### src/rtl/ps2_key_if.sv
// PS/2 keyboard receiver signal bundle: raw pins in, decoded key events out.
interface ps2_key_if;
  logic       PS2_CLK;
  logic       PS2_DAT;
  logic [7:0] ps2_key_data;
  logic       ps2_key_pressed;
  logic       key_released;
  logic       key_extended;
  logic       frame_error;
  logic       rx_busy;

  modport slave (
    input  PS2_CLK, PS2_DAT,
    output ps2_key_data, ps2_key_pressed, key_released, key_extended, frame_error, rx_busy
  );

  modport master (
    output PS2_CLK, PS2_DAT,
    input  ps2_key_data, ps2_key_pressed, key_released, key_extended, frame_error, rx_busy
  );
endinterface

### src/rtl/ps2_key_receiver.sv
// PS/2 device-to-host frame receiver with glitch filter, timeout and E0/F0 prefix decoding.
module ps2_key_receiver #(
  parameter int FILTER_LEN     = 8,
  parameter int TIMEOUT_CYCLES = 50000
) (
  input  logic     CLOCK_50,
  input  logic     reset,
  ps2_key_if.slave ps2
);
  localparam int FW = $clog2(FILTER_LEN + 1);
  localparam int TW = $clog2(TIMEOUT_CYCLES + 1);

  localparam logic [1:0] ST_IDLE   = 2'd0;
  localparam logic [1:0] ST_DATA   = 2'd1;
  localparam logic [1:0] ST_PARITY = 2'd2;
  localparam logic [1:0] ST_STOP   = 2'd3;

  logic          clk_meta_reg, clk_sync_reg, dat_meta_reg, dat_sync_reg;
  logic          filt_level_reg;
  logic [FW-1:0] filt_cnt_reg;
  logic          filt_flip, fall_edge;
  logic [1:0]    state_reg;
  logic [3:0]    count_reg;
  logic [7:0]    shift_reg;
  logic          parity_reg;
  logic [TW-1:0] tmo_reg;
  logic          timeout_hit, frame_done, frame_ok, frame_bad;
  logic          ext_reg, brk_reg;
  logic [7:0]    key_data_reg;
  logic          pressed_reg, released_reg, key_ext_reg, ferr_reg;

  // Synchronisers reset to the idle bus level so reset never fakes an edge.
  always_ff @(posedge CLOCK_50) begin
    if (reset) begin
      {clk_meta_reg, clk_sync_reg, dat_meta_reg, dat_sync_reg} <= 4'b1111;
    end else begin
      clk_meta_reg <= ps2.PS2_CLK;
      clk_sync_reg <= clk_meta_reg;
      dat_meta_reg <= ps2.PS2_DAT;
      dat_sync_reg <= dat_meta_reg;
    end
  end

  // filt_cnt_reg counts consecutive synced samples differing from the filtered level.
  assign filt_flip = (clk_sync_reg != filt_level_reg) && (filt_cnt_reg == FW'(FILTER_LEN - 1));
  assign fall_edge = filt_flip && filt_level_reg;

  always_ff @(posedge CLOCK_50) begin
    if (reset) begin
      filt_level_reg <= 1'b1;
      filt_cnt_reg   <= '0;
    end else if (clk_sync_reg == filt_level_reg) begin
      filt_cnt_reg <= '0;
    end else if (filt_flip) begin
      filt_level_reg <= ~filt_level_reg;
      filt_cnt_reg   <= '0;
    end else begin
      filt_cnt_reg <= filt_cnt_reg + 1'b1;
    end
  end

  assign timeout_hit = !fall_edge && (count_reg != 4'd0) && (tmo_reg == TW'(TIMEOUT_CYCLES - 1));
  assign frame_done  = fall_edge && (state_reg == ST_STOP);
  assign frame_ok    = frame_done && (^{shift_reg, parity_reg}) && dat_sync_reg;
  assign frame_bad   = frame_done && !frame_ok;

  always_ff @(posedge CLOCK_50) begin
    if (reset) begin
      state_reg  <= ST_IDLE;
      count_reg  <= 4'd0;
      shift_reg  <= 8'd0;
      parity_reg <= 1'b0;
    end else if (timeout_hit) begin
      state_reg <= ST_IDLE;
      count_reg <= 4'd0;
    end else if (fall_edge) begin
      case (state_reg)
        ST_IDLE: begin
          if (!dat_sync_reg) begin
            count_reg <= 4'd1;
            state_reg <= ST_DATA;
          end
        end
        ST_DATA: begin
          shift_reg <= {dat_sync_reg, shift_reg[7:1]};
          count_reg <= count_reg + 4'd1;
          if (count_reg == 4'd8) state_reg <= ST_PARITY;
        end
        ST_PARITY: begin
          parity_reg <= dat_sync_reg;
          count_reg  <= count_reg + 4'd1;
          state_reg  <= ST_STOP;
        end
        default: begin
          count_reg <= 4'd0;
          state_reg <= ST_IDLE;
        end
      endcase
    end
  end

  always_ff @(posedge CLOCK_50) begin
    if (reset || fall_edge || (count_reg == 4'd0) || timeout_hit) tmo_reg <= '0;
    else tmo_reg <= tmo_reg + 1'b1;
  end

  // Prefix bytes only arm flags; any other outcome of a frame consumes them.
  always_ff @(posedge CLOCK_50) begin
    if (reset) begin
      ext_reg      <= 1'b0;
      brk_reg      <= 1'b0;
      key_data_reg <= 8'd0;
      key_ext_reg  <= 1'b0;
      pressed_reg  <= 1'b0;
      released_reg <= 1'b0;
      ferr_reg     <= 1'b0;
    end else begin
      pressed_reg  <= 1'b0;
      released_reg <= 1'b0;
      ferr_reg     <= 1'b0;
      if (frame_bad || timeout_hit) begin
        ferr_reg <= 1'b1;
        ext_reg  <= 1'b0;
        brk_reg  <= 1'b0;
      end else if (frame_ok) begin
        if (shift_reg == 8'hE0) begin
          ext_reg <= 1'b1;
        end else if (shift_reg == 8'hF0) begin
          brk_reg <= 1'b1;
        end else begin
          if (brk_reg) released_reg <= 1'b1;
          else pressed_reg <= 1'b1;
          key_data_reg <= shift_reg;
          key_ext_reg  <= ext_reg;
          ext_reg      <= 1'b0;
          brk_reg      <= 1'b0;
        end
      end
    end
  end

  assign ps2.ps2_key_data    = key_data_reg;
  assign ps2.ps2_key_pressed = pressed_reg;
  assign ps2.key_released    = released_reg;
  assign ps2.key_extended    = key_ext_reg;
  assign ps2.frame_error     = ferr_reg;
  assign ps2.rx_busy         = (count_reg != 4'd0);
endmodule

### src/flat_wrapper.sv
// flat-port wrapper written by rule: the top's interface ports become plain ports
module ps2_key_receiver_flat 
#(
  parameter int FILTER_LEN     = 8,
  parameter int TIMEOUT_CYCLES = 50000
)
  (CLOCK_50, reset, ps2_PS2_CLK, ps2_PS2_DAT, ps2_ps2_key_data, ps2_ps2_key_pressed, ps2_key_released, ps2_key_extended, ps2_frame_error, ps2_rx_busy);
  ps2_key_if ps2_i ();
  input  logic CLOCK_50;
  input  logic reset;
  input wire logic [$bits(ps2_i.PS2_CLK)-1:0] ps2_PS2_CLK;
  input wire logic [$bits(ps2_i.PS2_DAT)-1:0] ps2_PS2_DAT;
  output wire logic [$bits(ps2_i.ps2_key_data)-1:0] ps2_ps2_key_data;
  output wire logic [$bits(ps2_i.ps2_key_pressed)-1:0] ps2_ps2_key_pressed;
  output wire logic [$bits(ps2_i.key_released)-1:0] ps2_key_released;
  output wire logic [$bits(ps2_i.key_extended)-1:0] ps2_key_extended;
  output wire logic [$bits(ps2_i.frame_error)-1:0] ps2_frame_error;
  output wire logic [$bits(ps2_i.rx_busy)-1:0] ps2_rx_busy;
  assign ps2_i.PS2_CLK = ps2_PS2_CLK;
  assign ps2_i.PS2_DAT = ps2_PS2_DAT;
  assign ps2_ps2_key_data = ps2_i.ps2_key_data;
  assign ps2_ps2_key_pressed = ps2_i.ps2_key_pressed;
  assign ps2_key_released = ps2_i.key_released;
  assign ps2_key_extended = ps2_i.key_extended;
  assign ps2_frame_error = ps2_i.frame_error;
  assign ps2_rx_busy = ps2_i.rx_busy;
  ps2_key_receiver #(.FILTER_LEN(FILTER_LEN), .TIMEOUT_CYCLES(TIMEOUT_CYCLES)) u_core (.CLOCK_50(CLOCK_50), .reset(reset), .ps2(ps2_i));
endmodule
### config.mk
export PLATFORM = ihp-sg13g2
export DESIGN_NAME = ps2_key_receiver_flat
export DESIGN_NICKNAME = d
export VERILOG_FILES = /design/src/rtl/ps2_key_if.sv /design/src/rtl/ps2_key_receiver.sv /design/src/flat_wrapper.sv
export SDC_FILE = /design/constraint.sdc
export NUM_CORES = 1
export LEC_CHECK = 0
export BUFFER_PORTS_ARGS = -buffer_cell sg13g2_buf_1
export CAP_MARGIN = 20
export CORE_ASPECT_RATIO = 1.1
export CORE_UTILIZATION = 35
export DETAILED_ROUTE_END_ITERATION = 16
export PLACE_DENSITY = 0.51
export SLEW_MARGIN = 5
export SYNTH_ARGS = -nofsm -noshare
export SYNTH_HDL_FRONTEND = slang
export SYNTH_SLANG_ARGS = --single-unit
### constraint.sdc
create_clock -name CLOCK_50 -period 1.4 [get_ports CLOCK_50]
set_clock_uncertainty 0.15 [all_clocks]
set_input_delay 0.14 -clock CLOCK_50 [delete_from_list [all_inputs] [get_ports CLOCK_50]]
set_output_delay 0.14 -clock CLOCK_50 [all_outputs]
set_load 0.05 [all_outputs]
==> results_dict.tcl, run 1 <==
set metrics [dict create \
    status "finished with violations" \
    violations "setup timing" \
    setup_viol 1 \
    drt-metal2-wl_um 4120 \
    die_height_um 157 \
    ant_nets 0 \
    critPathArrivalTime_ns 1.36 \
    grt_first_pass_wirelength_um 12300 \
    reg2reg_slack_ns -0.001 \
    synth_xor_area_frac 0.0799 \
    path_cells "nand2b_1 > nor4_2 > nand4_1 > mux2_2 > buf_8 > mux2_2 > nor2b_1" \
    worst-path-stages 7 \
    totalWireLength_um 7220 \
    syn_avg_cell_area_um2 17.9 \
    cts_tree "built" \
    worstSetupStartpointType "register" \
    nWellTaps 0 \
    crit_top_cell "mux2_2" \
    pwr-share-comb 0.017 \
    cts_root_buf "buf_4" \
    layout_setup_ws_ns -0.00150 \
    period_share 1.00 \
    via_per_inst 5.01 \
    cts.clk_slew.worst_paths_ns 0.05 \
    ys_warn_count 1 \
    die_area_mm2 0.0229 \
    drive_gt1_frac 0.152 \
    fin_nets 400 \
    dieWidth_um 146 \
    yosys_register_bits 54 \
    grt_max_degree 9 \
    cp_top_family "simple AND/OR/NAND/NOR gates" \
    grt_pass1_vias 2077 \
    io_pins 17 \
    swShare 0.135 \
    p_per_area_mw_per_mm2 453 \
    synth_comb_area_leader "simple AND/OR/NAND/NOR gates" \
    clkPwrFrac 0.212 \
    drv_fanout 0 \
    synthFlopType "dfrbpq_1" \
    start_util 0.365 \
    hold_path_class "in2reg" \
    largest_reg_flops 16 \
    cts.sinks 54 \
    muxShareOfSynthArea 0.0357 \
    syn_to_final_growth_pct 25.7 \
    dp_hpwl_um 5470 \
    pre_cts_ws_ns -0.0102 \
    rsz0062_at_grt "yes" \
    crit_type "reg2reg" \
    cts_made_buffers 9 \
    wl_metal4_um 85 \
    reg2reg_to "u_core.ps2.key_extended$_SDFFE_PP0P_" \
    grt_overflow 0 \
    slew_violations 0 \
    n_antenna_cell 0 \
    wl_metal3_um 3010 \
    grt_usage 0.0477 \
    nFillCells 816 \
    worstPathMaxFanout 6 \
    portBuffers 16 \
    fmax_ghz 0.714 \
    p_leak_nw 453 \
    wl_per_cell_um 18.2 \
    num_vias 1984 \
    crit_start "u_core.clk_sync_reg$_SDFF_PP1_" \
    endpoint_kind "register" \
    synth-simple-area-share 0.221 \
    core_area_mm2 0.0129 \
    synth_compound_gate_area_share 0.0722 \
    worstMarginPinSlew_ns 0.223 \
    cp_slowest_cell "nor4_2" \
    gp_congestion 0.455 \
    htreeDepth 3 \
    yosysUniqueCellTypes 34 \
    dr.pass1.iters 4 \
    hold_slack_ns 0.0917 \
    max-vdd-ir-drop_mv 3.64 \
    dr.max_layer_used "Metal4" \
    ys_seq_area_frac 0.560 \
    r2r_cells 7 \
    clockBufferDepth 2 \
    drc 0 \
    antenna_found_initial 0 \
    r2r_start "u_core.clk_sync_reg$_SDFF_PP1_" \
    clk_latency_ns 0.23 \
    min_period_ns 1.40 \
    critPathBufInv 1 \
    power.internal_mw 2.32 \
    power.switching_uw 363 \
    crit_required_ns 1.36 \
    drtIter0Drc 98 \
    max_cap_viol_count 0 \
    slew-limit-headroom 0.911 \
    synth.cell_area_mm2 0.00472 \
    hold_viol 0 \
    fin_setup_tns_ns -0.00150 \
    synth_cells 264 \
    cpPeakStageDelay_ns 0.21 \
    rows 31 \
    pwr-share-seq 0.771 \
    endpoint "u_core.ps2.key_extended$_SDFFE_PP0P_" \
]
## layout make-up
| type | instances | area [µm²] | area share |
|---|---|---|---|
| Clock buffer | 9 | 131 | 0.0220 |
| Clock inverter | 2 | 10.9 | 0.00183 |
| Inverter | 10 | 54.4 | 0.00917 |
| Multi-Input combinational cell | 190 | 2030 | 0.342 |
| Sequential cell | 54 | 2660 | 0.448 |
| Tie cell | 54 | 392 | 0.0660 |
| Timing Repair Buffer | 77 | 662 | 0.112 |
## worst min path at each step
stage                                              start                           endpoint  slack (ns)  cells after the start
after floorplan                              ps2_PS2_CLK     u_core.clk_meta_reg$_SDFF_PP1_         0.1                      1
after global placement    u_core.clk_meta_reg$_SDFF_PP1_     u_core.clk_sync_reg$_SDFF_PP1_        0.12                      1
after detailed placement  u_core.clk_meta_reg$_SDFF_PP1_     u_core.clk_sync_reg$_SDFF_PP1_        0.12                      1
after CTS                                          reset  u_core.ps2.frame_error$_SDFF_PP0_        0.10                      4
after global routing                               reset  u_core.ps2.frame_error$_SDFF_PP0_        0.13                      4
final                                              reset  u_core.ps2.frame_error$_SDFF_PP0_        0.09                      4
## worst reg2reg max path: cells and delay by family (launching register included)
kind | cells | stage delay [ns]
AND/OR/NAND/NOR | 4 | 0.53
multiplexers | 2 | 0.32
flip-flops | 1 | 0.18
buffers and inverters | 1 | 0.09
## power groups by stage
stage | clock (mW) | combinational [mW] | sequential (mW)
6_report | 0.571 | 0.0457 | 2.07
5_1_grt | 0.665 | 0.0537 | 2.07
4_1_cts | 0.609 | 0.0430 | 2.07
3_5_place_dp | 0 | 0.0377 | 2.10
3_3_place_gp | 0 | 0.0377 | 2.10
2_1_floorplan | 0 | 0.0279 | 2.10
## placed cells by master (no fill, tap or decap), types with 2 or more instances in the layout
cell type and instances:
a21o_1 2, a21oi_1 11, a21oi_2 2, a221oi_1 2, a22oi_1 3, and3_1 2
and4_1 2, buf_1 57, buf_2 12, buf_4 12, buf_8 2, dfrbpq_1 47
dfrbpq_2 7, dlygate4sd3_1 3, inv_1 12, mux2_1 5, mux2_2 4, nand2_1 21
nand2_2 5, nand2b_1 7, nand3_1 7, nand4_1 4, nor2_1 30, nor2_2 5
nor2b_1 9, nor3_1 7, nor3_2 6, nor4_2 2, o21ai_1 15, or2_1 5
tiehi 54, xnor2_1 13, xor2_1 13
## per-stage QoR
stage	cells	utilization	total power, mW	area [µm²]
6_report	396	0.459	2.69	5940
5_1_grt	396	0.459	2.78	5940
4_1_cts	385	0.443	2.72	5740
3_5_place_dp	370	0.428	2.14	5530
3_3_place_gp	370	0.428	2.14	5530
2_1_floorplan	317	-	2.13	5120
## cell families after synthesis
kind of cell	Yosys count
muxes	9
xor gates and xnor gates	26
buffers and inverters	19
DFF	54
and+or+nand+nor	120
other	1
AOI/OAI and AO/OA	35
## synthesized netlist by cell type (3+ instances only)
cell type  instances  area (µm²)
o21ai_1           15         136
nand4_1            4        43.5
mux2_1             6         109
xnor2_1           13         189
xor2_1            13         189
dfrbpq_1          54        2650
inv_1             10        54.4
nor3_1            12         109
a22oi_1            3        32.5
or2_1              5        45.4
nor2_1            34         247
nand2_1           26         189
nand3_1            7        63.5
buf_1              7        50.8
a21oi_1           13         118
nand2b_1           7        63.5
mux2_2             3        59.9
nor2b_1           10        90.7
## timing repair
| item | in CTS | in global routing |
|---|---|---|
| endpoints found under the hold margin | 6 | 0 |
| setup buffers | 1 | 11 |
| endpoints found under the setup margin | 7 | 35 |
| gates resized for setup | 3 | 32 |
| hold buffers | 3 | 0 |
| pin swaps | 0 | 20 |
## layer usage
layer	track usage	vias up
Metal5	0	-
Metal4	0	0
Metal3	0.0706	17
Metal2	0.128	828
Metal1	-	1139
No activity file was read; power rests on OpenSTA's default activity.
==> inputs of run 2 (changes only) <==
--- a/config.mk
+++ b/config.mk
@@ -8,9 +8,9 @@
 export BUFFER_PORTS_ARGS = -buffer_cell sg13g2_buf_1
 export CAP_MARGIN = 20
 export CORE_ASPECT_RATIO = 1.1
-export CORE_UTILIZATION = 35
+export CORE_UTILIZATION = 53
 export DETAILED_ROUTE_END_ITERATION = 16
-export PLACE_DENSITY = 0.51
+export PLACE_DENSITY = 0.74
 export SLEW_MARGIN = 5
 export SYNTH_ARGS = -nofsm -noshare
 export SYNTH_HDL_FRONTEND = slang
==> results_dict.tcl, run 2 (synthesis gave the netlist of run 1 again) <==
set metrics [dict create \
    drv_fanout 0 \
    endpoint_kind "register" \
    ant_nets 0 \
    grt_usage 0.0624 \
    power.switching_uw 355 \
    grt_first_pass_wirelength_um 11500 \
    slew-limit-headroom 0.909 \
    p_total_mw 2.68 \
    core_area_mm2 0.00844 \
    crit_required_ns 1.36 \
    antenna_found_initial 0 \
    cts_made_buffers 9 \
    htreeDepth 3 \
    drive_gt1_frac 0.189 \
    grt_max_degree 9 \
    grt_pass1_vias 2003 \
    crit_start "u_core.parity_reg$_SDFFE_PP0P_" \
    layout_setup_ws_ns -0.0692 \
    p_leak_nw 178 \
    pwr-share-comb 0.018 \
    clk_latency_ns 0.23 \
    power.internal_mw 2.33 \
    rsz0062_at_grt "yes" \
    pwr-share-seq 0.773 \
    fmax_ghz 0.681 \
    max-vdd-ir-drop_mv 4.00 \
    worstPathMaxFanout 4 \
    slew_violations 0 \
    gr-usage-metal2 0.176 \
    wl_per_cell_um 18.8 \
    dr.pass1.iters 4 \
    cts_tree "built" \
    metal3_usage 0.0863 \
    dieWidth_um 125 \
    min_from "reset" \
    fin_setup_tns_ns -0.620 \
    metal4_usage 0 \
    min_period_ns 1.47 \
    cp_slowest_cell "dfrbpq_1" \
    die_area_mm2 0.0168 \
    grt_overflow 0 \
    num_vias 2058 \
    fin_nets 400 \
    cp_top_family "XOR/XNOR gates" \
    gp_congestion 0.451 \
    rows 25 \
    totalWireLength_um 7460 \
    start_util 0.560 \
    placed_cell_area_mm2 0.00547 \
    hold_path_class "in2reg" \
    violations "setup timing" \
    hold_viol 0 \
    critPathArrivalTime_ns 1.43 \
    multi_input_area_mm2 0.00209 \
    hold_slack_ns 0.0745 \
    dp_hpwl_um 5260 \
    cpPeakStageDelay_ns 0.20 \
    setup_viol 17 \
    final-seq-area_mm2 0.00266 \
    drc 0 \
    cts.sinks 54 \
    max_cap_viol_count 0 \
    r2r_start "u_core.parity_reg$_SDFFE_PP0P_" \
    path_cells "xor2_1 > xnor2_1 > nand4_1 > mux2_2 > buf_8 > mux2_1 > nor2b_2" \
    crit_type "reg2reg" \
    drtIter0Drc 133 \
    final_common_cell "buf_1" \
    nWellTaps 0 \
    critPathBufInv 1 \
    io_pins 17 \
    final_area_mm2 0.00605 \
    n_antenna_cell 0 \
    via_per_inst 5.20 \
    period_share 1.05 \
    mostFrequentLayoutCells "buf_1 (55), tiehi (54), dfrbpq_1 (47)" \
    p_per_area_mw_per_mm2 443 \
    worstMarginPinSlew_ns 0.227 \
    die_height_um 134 \
    fin_util 0.718 \
    grt-busiest-layer "Metal2" \
    worstSetupStartpointType "register" \
    largest_reg_flops 16 \
    clkPwrFrac 0.209 \
    cts.clk_slew.worst_paths_ns 0.05 \
    portBuffers 16 \
    clockBufferDepth 2 \
    swShare 0.132 \
    nFillCells 392 \
    status "finished with violations" \
    syn_to_final_growth_pct 28.2 \
    cts_root_buf "buf_4" \
]
[run 2: cell count changes in the layout (fill, tap and decap cells not counted), sizes merged]
cell,change
buf,-1
dlygate4sd3,+1
[run 2: layout make-up]
cell class | instances | share of cell area
Tie cell | 54 | 0.0647
Sequential cell | 54 | 0.439
Timing Repair Buffer | 77 | 0.118
Clock buffer | 9 | 0.0216
Clock inverter | 2 | 0.00180
Inverter | 10 | 0.00899
Multi-Input combinational cell | 190 | 0.346
[run 2: path summary, 6_finish.rpt]
check,cells after the start,slack (ns),endpoint
worst max register to register,7,-0.07,u_core.ps2.ps2_key_data[3]$_SDFFE_PP0P_
worst max-delay path,7,-0.07,u_core.ps2.ps2_key_data[3]$_SDFFE_PP0P_
worst min-delay path,4,0.07,u_core.ps2.frame_error$_SDFF_PP0_
worst min register to register,1,0.14,u_core.dat_sync_reg$_SDFF_PP1_
[run 2: power by group through the flow]
stage                     combinational [mW]  clock [mW]  sequential [mW]
after floorplan                       0.0279           0             2.10
after global placement                0.0361           0             2.10
after detailed placement              0.0365           0             2.10
after CTS                             0.0441       0.580             2.07
after global routing                  0.0566       0.628             2.07
final                                 0.0493       0.561             2.07
[run 2: what timing repair did]
item | CTS | global route
pin swaps | 5 | 17
resized for setup | 9 | 48
hold buffers | 4 | 0
endpoints found under the setup margin | 16 | 41
hold endpoints to repair | 2 | 0
setup buffers | 3 | 14
[run 2: through the flow]
stage	setup WS, ns	instances
floorplan	-0.0132	317
global placement	0.00182	364
detailed placement	-0.0567	364
CTS	-0.0213	382
global route	-0.138	396
finish	-0.0692	396
[run 2: worst min-delay path, stage by stage]
cell and delay, ns:
buf_1 0.11, nor3_2 0.07, nand2_1 0.05, o21ai_1 0.05
[run 2: routing by layer]
| layer | routed length (µm) | up-vias | share of wire |
|---|---|---|---|
| Metal5 | 0 | - | 0 |
| Metal4 | 274 | 0 | 0.037 |
| Metal3 | 2730 | 44 | 0.37 |
| Metal2 | 4460 | 875 | 0.60 |
| Metal1 | - | 1139 | - |
